### config.mk
export PLATFORM = asap7
export DESIGN_NAME = systolic_array_ctrl
export DESIGN_NICKNAME = d
export VERILOG_FILES = /design/src/rtl/systolic_array_ctrl.sv
export SDC_FILE = /design/constraint.sdc
export NUM_CORES = 1
export LEC_CHECK = 0
export BUFFER_PORTS_ARGS = -buffer_cell BUFx2_ASAP7_75t_R
export CORE_MARGIN = 1
export CORE_UTILIZATION = 51
export CORNER = WC
export DETAILED_ROUTE_END_ITERATION = 7
export GPL_TIMING_DRIVEN = 0
export PLACE_DENSITY = 0.9
export SLEW_MARGIN = 20
export SYNTH_ARGS = -nofsm -noshare
export SYNTH_HDL_FRONTEND = slang
export SYNTH_SLANG_ARGS = --single-unit
export TNS_END_PERCENT = 100
### constraint.sdc
# times in ps, capacitances in fF
create_clock -name clk -period 670 [get_ports clk]
set_input_delay 167.5 -clock clk [delete_from_list [all_inputs] [get_ports clk]]
set_output_delay 167.5 -clock clk [all_outputs]
set_load 2 [all_outputs]
### src/rtl/systolic_array_ctrl.sv
// systolic_array_ctrl: runs one clear/feed/drain/read-out dot-product job per start on a 1-D PE chain
module systolic_array_ctrl #(
    parameter int PE_NUMBER = 64,
    parameter int LEN_W = 8
) (
    input  logic             clk,
    input  logic             reset,
    input  logic             start,
    input  logic [LEN_W-1:0] len,
    output logic             busy,
    output logic             done,
    input  logic             in_valid,
    output logic             in_ready,
    input  logic [15:0]      in_data,
    output logic [LEN_W-1:0] w_row,
    output logic             w_valid,
    output logic             arr_reset,
    output logic             arr_read,
    output logic [15:0]      arr_l_d_i,
    input  logic [15:0]      arr_l_d_o,
    output logic             out_valid,
    input  logic             out_ready,
    output logic [15:0]      out_data,
    output logic             out_last
);
    localparam int CW = $clog2(PE_NUMBER) + 1;
    typedef enum logic [2:0] {IDLE, CLEAR, FEED, DRAIN, READ, DONE} state_t;
    state_t state;
    logic [LEN_W-1:0] len_q, feed_cnt, feed_nxt;
    logic [CW-1:0] cnt;
    logic run, feed, rd, last;
    // Everything except arr_reset is forced low while reset is held
    assign run = !reset;
    assign feed = run && state == FEED;
    assign rd = run && state == READ;
    assign last = cnt == CW'(PE_NUMBER - 1);
    assign feed_nxt = feed_cnt + 1'b1;
    assign busy = run && state != IDLE;
    assign done = run && state == DONE;
    assign arr_reset = reset || state == CLEAR;
    assign in_ready = feed;
    assign w_row = feed ? feed_cnt : '0;
    assign w_valid = feed && in_valid;
    assign arr_l_d_i = w_valid ? in_data : '0;
    assign out_valid = rd;
    assign out_data = rd ? arr_l_d_o : '0;
    assign out_last = rd && last;
    assign arr_read = rd && out_ready;
    always_ff @(posedge clk) begin
        if (reset) begin
            state <= IDLE;
            len_q <= '0;
            feed_cnt <= '0;
            cnt <= '0;
        end else begin
            case (state)
                IDLE: if (start) begin
                    len_q <= len;
                    state <= CLEAR;
                end
                CLEAR: begin
                    feed_cnt <= '0;
                    cnt <= '0;
                    state <= len_q != '0 ? FEED : DRAIN;
                end
                FEED: if (in_valid) begin
                    feed_cnt <= feed_nxt == len_q ? '0 : feed_nxt;
                    state <= feed_nxt == len_q ? DRAIN : FEED;
                end
                DRAIN: begin
                    cnt <= cnt == CW'(PE_NUMBER - 2) ? '0 : cnt + 1'b1;
                    state <= cnt == CW'(PE_NUMBER - 2) ? READ : DRAIN;
                end
                READ: if (out_ready) begin
                    cnt <= last ? '0 : cnt + 1'b1;
                    state <= last ? DONE : READ;
                end
                DONE: state <= IDLE;
                default: state <= IDLE;
            endcase
        end
    end
endmodule

Yosys cells after proc, flatten, opt, wreduce, memory -nomap -nowiden
Index checks and enable logic that the tools add are counted.
Widths: inputs -> output; s select.

word-level totals
  flip-flop bits (word level) = 26
  latch bits = 0
  memory bits (writable) = 0
  ROM bits = 0
  output and inout bits = 48
  word-level logic and storage cells = 53
  memories = 0

cells by class
  add/subtract/negate cells = 2
  multiply operators = 0
  div/mod/pow operators = 0
  order comparisons = 0
  equal/unequal tests = 11
  shift-type cells = 0
  muxes and demuxes = 18
  bitwise gates (word level) = 0
  reduce and logical (&&, ||, !) cells = 18

operators by type and width
  operator             count
  $mux 16              2
  $mux 8               3
  $mux 7               3
  $pmux 7 s3           1
  $pmux 8 s2           1
  $pmux 3 s5           1
  $eq 7x6->1 const B   2
  $mux 3               4
  $add 8x1->8 const B  1
  $eq 8x8->1           1
  $reduce_bool 8->1    1
  $add 7x1->7 const B  1
  $logic_and 1x1->1    7
  $eq 3x2->1 const B   2
  $eq 3x3->1 const B   2
  $ne 2x2->1 const B   3
  $reduce_and 2->1     3
  $reduce_bool 3->1    2
  $eq 3x1->1 const B   1
  $logic_not 3->1      1
  $mux 1               3
  $reduce_and 3->1     1
  $reduce_bool 2->1    1
  $logic_not 1->1      1
  $logic_or 1x1->1     1

Depth between registers and ports, before layout
Gate-level depths: netlist of the first run.

  word-level depth = 5
  mapped depth = 9

Least setup slack after synthesis of the first run
OpenSTA, ideal clock, no wires.

  kind = input to output
  start = input port reset
  end = output port arr_l_d_i[10]
  arrival time = 382.4 ps
  required time = 502.5 ps
  path slack = 120.1 ps
  stages = 4
  path through = INVx1 -> AND3x1 -> BUFx2 -> AND2x2

between the ends
  cells in the longest elaborated chain, start to end = 4

RTL lines
  what               RTL line  source
  from (decl)        7         input logic reset,
  $logic_not 1->1    33        assign run = !reset;
  $logic_and 1x1->1  34        assign feed = run && state == FEED;
  $logic_and 1x1->1  43        assign w_valid = feed && in_valid;
  named net w_valid  16        output logic w_valid,
  $mux 16            44        assign arr_l_d_i = w_valid ? in_data : '0;
  to (decl)          19        output logic [15:0] arr_l_d_i,

The timed path passes the listed nets, and every way through them passes these cells.

Final worst setup path of the first run
  start = register state[2]
  end = output port arr_l_d_i[8]

between the ends
  cells in the longest elaborated chain, start to end = 4

RTL lines
  what                    RTL line  source
  from (decl)             28        state_t state;
  from (signal assigned)  64        state <= len_q != '0 ? FEED : DRAIN;
  from (signal assigned)  68        state <= feed_nxt == len_q ? DRAIN : FEED;
  from (signal assigned)  72        state <= cnt == CW'(PE_NUMBER - 2) ? READ : DRAIN;
  $eq 3x2->1              34
  $logic_and 1x1->1       34
  $logic_and 1x1->1       43
  $mux 16                 44

No other way between the ends.

==> run summary, run 1 <==
Run status = finished, final reports clean
Synth cell count leaders = 37 x AND2x2, 26 x DFFHQNx1, 21 x BUFx2, 19 x NAND2x1, 17 x INVx1
Bufs on Longest Clock Path = 2
Synth Register Bits = 26
Area grow syn2layout = 28.7%
Max transition margin = 66.2%
Ant. Diodes = 0
Power Density = 2540 mW/mm²
Top-area cell type share of the netlist area = 25.1%
Leakage = 0.558 µW
Final WL = 648 µm
Global placer's final weighted congestion = 0.525
Post-route minimum period = 650 ps
Sequential power share = 42.9%
CTS tree = done
Postcts setup bufs = 0
Cells on Worst Hold Path = 1
Post-DR vias/cell = 6.30
Final core utilization = 67.1%
Share of post-route cells with drive strength above 1 = 57.9%
Mapped Cells = 253
Crit path max fanout = 10
1st-pass router iterations = 2
Largest family of logic cells by synthesized area = simple AND/OR/NAND/NOR gates
Final worst-path cycle share = 97.0%
Comb pwr share = 41.3%
Grt ovf = 0
Primary FF master, synth = DFFHQNx1
Yosys cell types = 29
Die Wd = 9.70 µm
Adder-Cell Fraction of Synth Area = 0%
Initial DRC count = 44
Fraction of synthesized cell area in xor and xnor cells = 5.84%
Crit start category = flop
Mean area per synthesized cell = 0.119 µm²
Final setup viols = 0
I/O Buffers = 92
CTS H-tree lvls = 1
# rows = 28
Simple-gate share of the synthesized area = 36.6%
Total CTS buffers = 3
GRT Overall Usage = 8.45%
Worst Hold Class = flop to flop
CTS Sinks = 26
RSZ-0062 raised after global routing = no
Worst-Margin Slew = 108 ps
Psw = 32.5 µW
Yosys top cell by area = DFFHQNx1
Hold buffers post-CTS = 0
First-pass GRT wire length = 1070 µm
Clk_skew = 11.1 ps
Largest cells by area after synthesis = DFFHQNx1 25%, AND2x2 11%, NAND2x1 5.5%, BUFx2 5.1%, XNOR2x2 4.8%
Post-Syn Area = 30.2 µm²
Final antenna-violating net count = 0
Max Slew Vio Count = 0
Crit end category = output port
Sequential share of the synthesized area = 25.1%
Top-count cell post-synth = AND2x2
Largest net degree at the start of global routing = 16
Initial Utilization = 52.1%
DR WL/cell = 1.60 µm
Syn_nets = 298
Complex-gate fraction of the synthesized area = 22.5%
Layout net count = 395
Skew-Pair Late Insertion Delay = 80 ps
CP cell instances = BUFx3 > AND3x2 > AND3x2 > BUFx2 > AND2x2 > BUFx2
Sw Ratio = 33.0%
Clock share of power = 15.8%
Int Power = 65.6 µW
Fmax = 1.54 GHz
# DRC = 0
Max VDD drop = 0.000724 V
Fin. Hold Viols = 0
Data required, critical path = 502 ps
Vert. Die Dim = 9.70 µm
Crit path arrival time = 482 ps
Vias = 2552
CP max stage delay = 101 ps
R2r worst-path depth = 8
Core ar. = 58.0 µm²
Number of global-route vias before repair = 2447
Setup_tns = 0 ps
Fin Hold WS = 96.4 ps
Clock Pin Slew Worst Setup and Hold Paths = 76 ps
CTS root buf = BUFx2
Max-cap viol count = 0
WS Path Type = flop to output port
Hpwl dp = 545 µm
Slowest stage cell, crit path = DFFHQNx1
Post-synth ARST share = 0%
I/O Pins = 93
Die area = 94.0 µm²
Ys Warns = 1
[placed cells by master, fill, tap and decap left out, types with 5 or more instances in the layout]
master,n
AND2x2,37
AND3x1,12
AO21x1,16
AOI21x1,9
BUFx2,115
BUFx6f,5
DFFHQNx1,26
INVx1,17
NAND2x1,19
NOR2x1,14
OA211x2,9
OA21x2,6
OA31x2,6
OAI22x1,5
OR3x1,11
OR4x1,5
XNOR2x2,9
[power by group through the flow]
stage	registers, µW	logic [µW]	clock network (µW)
finish	42.4	40.7	15.6
global route	42.5	42.6	16.8
CTS	42.3	40.7	15.8
detailed placement	43.8	40.4	0
global placement	43.8	39.9	0
floorplan	43.5	32.7	0
[kinds of logic after synthesis]
logic type,count (synthesis)
simple gates,118
compound gates,55
buf+inv,43
flops,26
xor+xnor,11
[what timing repair did]
action | 4_1_cts | 5_1_grt
endpoints found under the setup margin | 9 | 9
hold endpoints to repair | 0 | 0
gates resized for setup | 2 | 1
[registers in the layout (all words and copies together) (netlist names)]
| signal | cells |
|---|---|
| state | 3 |
| len_q | 8 |
| feed_cnt | 8 |
| cnt | 7 |
[layout make-up]
| class | count | area [µm²] |
|---|---|---|
| sequential | 26 | 7.58 |
| clock buffer | 3 | 0.219 |
| inverter | 17 | 0.744 |
| buffer | 26 | 2.27 |
| multi-input combinational | 184 | 19.7 |
| tap | 56 | 1.63 |
| timing repair buffer | 92 | 6.71 |
| fill | 310 | 19.1 |
| clock inverter | 1 | 0.0729 |
[worst paths after layout]
| check | startpoint | to | slack, ps |
|---|---|---|---|
| max | state[2] | arr_l_d_i[8] | 20 |
| min | feed_cnt[7] | feed_cnt[7] | 96 |
| min reg2reg | feed_cnt[7] | feed_cnt[7] | 96 |
| max reg2reg | feed_cnt[4] | feed_cnt[3] | 127 |
[critical path: cells and delay by family, from the launching register on]
kind / cells / cell delay (ps)
buffers and inverters: 3 / 134
DFF: 1 / 101
and+or+nand+nor: 3 / 169
[metrics by stage]
step	instance area (µm²)	worst slack [ps]	power (µW)	std cells
2_1_floorplan	30.2	120	76.2	253
3_3_place_gp	38.5	33.8	83.6	401
3_5_place_dp	38.5	28.9	84.3	401
4_1_cts	38.9	6.53	98.8	405
5_1_grt	38.9	2.64	102	405
6_report	38.9	20.1	98.7	405
[layer usage]
layer | global-route usage, % | vias up | wire [µm]
M7 | 0 | - | 0
M6 | 0 | 0 | 0
M5 | 2.77 | 0 | 21
M4 | 4.98 | 24 | 92
M3 | 15.7 | 175 | 278
M2 | 18.0 | 1301 | 255
M1 | - | 1052 | -
Note: power is estimated with default switching activity, not from simulation.
==> inputs of run 2 (changes only) <==
--- a/config.mk
+++ b/config.mk
@@ -7,11 +7,11 @@
 export LEC_CHECK = 0
 export BUFFER_PORTS_ARGS = -buffer_cell BUFx2_ASAP7_75t_R
 export CORE_MARGIN = 1
-export CORE_UTILIZATION = 51
+export CORE_UTILIZATION = 40
 export CORNER = WC
 export DETAILED_ROUTE_END_ITERATION = 7
 export GPL_TIMING_DRIVEN = 0
-export PLACE_DENSITY = 0.9
+export PLACE_DENSITY = 0.75
 export SLEW_MARGIN = 20
 export SYNTH_ARGS = -nofsm -noshare
 export SYNTH_HDL_FRONTEND = slang
==> run summary, run 2 (same netlist as run 1, synthesis figures left out) <==
Run status = finished, final reports clean
I/O Buffers = 92
Share of post-route cells with drive strength above 1 = 57.8%
Cell family with most CP delay = simple AND/OR/NAND/NOR gates
# DRC = 0
Leakage = 0.557 µW
Ant. Diodes = 0
Crit end category = output port
CTS Sinks = 26
Critical Path Sink = arr_l_d_i[11]
Crit path max fanout = 10
Final setup viols = 0
R2r worst-path depth = 9
Final antenna-violating net count = 0
Fin. Hold Viols = 0
Setup_tns = 0 ps
Crit path arrival time = 478 ps
Data required, critical path = 502 ps
Power Density = 2500 mW/mm²
Commonest cells after routing, fill and taps aside = 115 x BUFx2, 37 x AND2x2, 26 x DFFHQNx1, 19 x NAND2x1, 17 x INVx1
Hpwl dp = 553 µm
Final core utilization = 53.9%
Worst-Margin Slew = 109 ps
Number of global-route vias before repair = 2450
M4 WL = 60 µm
Initial DRC count = 40
Slowest stage cell, crit path = DFFHQNx1
CTS tree = done
Area grow syn2layout = 29.1%
Post-Place Cells = 407
Worst Hold Class = flop to flop
CP max stage delay = 98 ps
CP cell instances = BUFx3 > AND3x2 > AND3x2 > BUFx2 > AND2x2 > BUFx2
Hold buffers post-CTS = 0
Worst r2r src = feed_cnt[3]
Layout net count = 395
Total CTS buffers = 3
RSZ-0062 raised after global routing = no
Max VDD drop = 0.000966 V
Die area = 114 µm²
CTS root buf = BUFx2
DR top layer = M5
Fmax = 1.55 GHz
Largest regs = feed_cnt: 8 flops, len_q: 8 flops, cnt: 7 flops
Worst Setup SP = state[2]
GRT Overall Usage = 7.20%
Max Slew Vio Count = 0
DR WL M3 = 317 µm
Bufs on Longest Clock Path = 2
First-pass GRT wire length = 1080 µm
Largest net degree at the start of global routing = 14
Post-CTS Resized = 2
Max transition margin = 65.8%
Final worst-path cycle share = 96.4%
CP Buf/Inv Count = 3
Hold Startpoint = feed_cnt[7]
Skew-Pair Late Insertion Delay = 76 ps
Most common cell after layout, fill and taps aside = BUFx2
Core ar. = 72.3 µm²
Vert. Die Dim = 10.7 µm
Vias = 2606
Clk_skew = 9.53 ps
Grt ovf = 0
Post-DR vias/cell = 6.36
DR WL/cell = 1.63 µm
Clock Pin Slew Worst Setup and Hold Paths = 68 ps
Die Wd = 10.7 µm
WS Path Type = flop to output port
Final WL = 669 µm
Post-route minimum period = 646 ps
Global placer's final weighted congestion = 0.554
Crit start category = flop
Levels on crit path = 6
I/O Pins = 93
# rows = 31
FF-to-FF setup slack = 127 ps
RR Endpoint = feed_cnt[7]
Postcts setup bufs = 0
Initial Utilization = 41.8%
M2 Wirelength = 226 µm
Finished Layout Cells = 410
CTS H-tree lvls = 1
1st-pass router iterations = 2
Max-cap viol count = 0
run 2: layout make-up:
| class | count | area [µm²] |
|---|---|---|
| fill | 402 | 33.3 |
| tap | 62 | 1.81 |
| sequential | 26 | 7.58 |
| inverter | 17 | 0.744 |
| timing repair buffer | 92 | 6.71 |
| multi-input combinational | 184 | 19.7 |
| clock buffer | 3 | 0.219 |
| buffer | 26 | 2.27 |
run 2: routing by layer:
layer	GRT usage (%)	up-vias
M1	-	1051
M2	14.3	1323
M3	13.9	165
M4	2.88	67
M5	4.31	0
M6	0	0
M7	0	-
run 2: worst min-delay path by stage:
stage,end,slack (ps),cells past startpoint
final,feed_cnt[7],96,1
after global routing,cnt[5],101,1
after CTS,feed_cnt[7],96,1
after detailed placement,feed_cnt[7],98,1
after global placement,feed_cnt[7],97,1
after floorplan,feed_cnt[7],92,1
run 2: metrics by stage:
step                power [µW]  worst slack [ps]  area [µm²]  hold WS [ps]
floorplan                 76.2               120        30.2          92.0
finish                    97.4              24.4        39.0          95.7
global placement          84.5              36.5        38.7          96.6
CTS                       98.0              9.80        39.0          96.4
global route               100              1.88        39.0           101
detailed placement        84.9              35.8        38.7          97.6
run 2: report_power, final:
| group | internal [µW] | total, µW | switching [µW] |
|---|---|---|---|
| sequential | 39.9 | 42.4 | 2.41 |
| combinational | 21.4 | 41.0 | 19.0 |
| clock | 3.65 | 14.0 | 10.4 |
==> inputs of run 3 (changes only) <==
--- a/config.mk
+++ b/config.mk
@@ -6,7 +6,7 @@
 export NUM_CORES = 1
 export LEC_CHECK = 0
 export BUFFER_PORTS_ARGS = -buffer_cell BUFx2_ASAP7_75t_R
-export CORE_MARGIN = 1
+export CORE_MARGIN = 2
 export CORE_UTILIZATION = 40
 export CORNER = WC
 export DETAILED_ROUTE_END_ITERATION = 7
==> constraint.sdc (replaced) <==
# times in ps, capacitances in fF
create_clock -name clk -period 756 [get_ports clk]
set_input_delay 189 -clock clk [delete_from_list [all_inputs] [get_ports clk]]
set_output_delay 189 -clock clk [all_outputs]
set_load 2 [all_outputs]
==> run summary, run 3 (same netlist as run 1, synthesis figures left out) <==
Final setup viols = 0
Max Slew Vio Count = 0
Hold buffers post-CTS = 0
Final antenna-violating net count = 0
Vias = 2542
Largest net degree at the start of global routing = 16
Postcts setup bufs = 0
Ant. Diodes = 0
1st-pass router iterations = 4
Hpwl dp = 654 µm
Initial DRC count = 69
Crit start category = flop
Number of global-route vias before repair = 2415
GRT Overall Usage = 5.68%
Initial Utilization = 42.0%
Clock Pin Slew Worst Setup and Hold Paths = 74 ps
Placement Setup Slack = 75.8 ps
CP max stage delay = 99 ps
Crit path arrival time = 522 ps
Post-route minimum period = 711 ps
# rows = 31
Worst-Margin Slew = 109 ps
CTS H-tree lvls = 1
Largest regs = feed_cnt: 8 flops, len_q: 8 flops, cnt: 7 flops
Layout net count = 395
Crit path max fanout = 10
WS Path Type = flop to output port
Share of post-route cells with drive strength above 1 = 57.3%
Total power = 87.8 µW
Clk_skew = 10.6 ps
Bufs on Longest Clock Path = 2
CTS Sinks = 26
First-pass GRT wire length = 1210 µm
Max-cap viol count = 0
Fmax = 1.41 GHz
Skew-Pair Late Insertion Delay = 79 ps
Post-CTS Resized = 0
I/O Pins = 93
CTS tree = done
Crit end category = output port
Die area = 161 µm²
Slowest stage cell, crit path = DFFHQNx1
Final WS setup = 44.9 ps
Post-DP Area = 38.7 µm²
DR WL/cell = 1.89 µm
Data required, critical path = 567 ps
Finished Layout Cells = 411
RSZ-0062 raised after global routing = no
Vert. Die Dim = 12.7 µm
Crit path top cell by count = BUFx2
Max VDD drop = 0.000690 V
Max transition margin = 65.9%
Post-DR vias/cell = 6.18
Most common cell after layout, fill and taps aside = BUFx2
Run status = finished, final reports clean
Final WL = 777 µm
Commonest cells after routing, fill and taps aside = 116 x BUFx2, 37 x AND2x2, 26 x DFFHQNx1, 19 x NAND2x1, 17 x INVx1
Global placer's final weighted congestion = 0.580
# DRC = 0
Fin. Hold Viols = 0
Final worst-path cycle share = 94.1%
Grt ovf = 0
CP cell instances = BUFx2 > AND3x1 > AND3x1 > BUFx2 > AND2x2 > BUFx2
Core ar. = 71.9 µm²
Die Wd = 12.7 µm
Power Density = 2250 mW/mm²
Post-Place Cells = 407
I/O Buffers = 92
CTS root buf = BUFx2
Worst Hold Class = flop to flop
Leakage = 0.556 µW
Setup_tns = 0 ps
Area grow syn2layout = 29.1%
Total CTS buffers = 3
Design area = 39.0 µm²
## run 3: layout make-up
| type | count | area (µm²) |
|---|---|---|
| Buffer | 26 | 2.26 |
| Clock buffer | 3 | 0.219 |
| Clock inverter | 1 | 0.0729 |
| Fill cell | 407 | 32.8 |
| Inverter | 17 | 0.744 |
| Multi-Input combinational cell | 184 | 19.6 |
| Sequential cell | 26 | 7.58 |
| Tap cell | 62 | 1.81 |
| Timing Repair Buffer | 92 | 6.71 |
## run 3: final timing paths
kind | startpoint | to | slack [ps] | cells after the start
max | state[2] | arr_l_d_i[13] | 45 | 6
min | feed_cnt[7] | feed_cnt[7] | 96 | 1
max reg2reg | feed_cnt[3] | feed_cnt[3] | 208 | 9
min reg2reg | feed_cnt[7] | feed_cnt[7] | 96 | 1
## run 3: metal layers
layer	track usage (%)	up-vias	routed length (µm)
M5	2.70	0	63
M1	-	1052	-
M4	2.88	71	76
M3	11.5	165	380
M2	10.6	1254	256
M7	0	-	0
M6	0	0	0
## run 3: per-stage QoR
step           hold WS [ps]  util (%)
2_1_floorplan          92.0         -
3_3_place_gp           97.1      53.9
3_5_place_dp           97.8      53.9
4_1_cts                96.6      54.3
5_1_grt                 100      54.3
6_report               96.4      54.3
## run 3: where the power goes
group          total (µW)  switching (µW)  leakage (µW)  internal [µW]
Sequential           37.7            2.24        0.0680           35.4
Clock                13.7            9.97       0.00389           3.72
Combinational        36.4            16.9         0.484           18.9
Total                87.8            29.2         0.556           58.0
## run 3: worst max-delay path, delay by kind of cell (launching register included)
| kind | cells | cell delay (ps) |
|---|---|---|
| buffers and inverters | 3 | 150 |
| DFF | 1 | 99 |
| and+or+nand+nor | 3 | 196 |
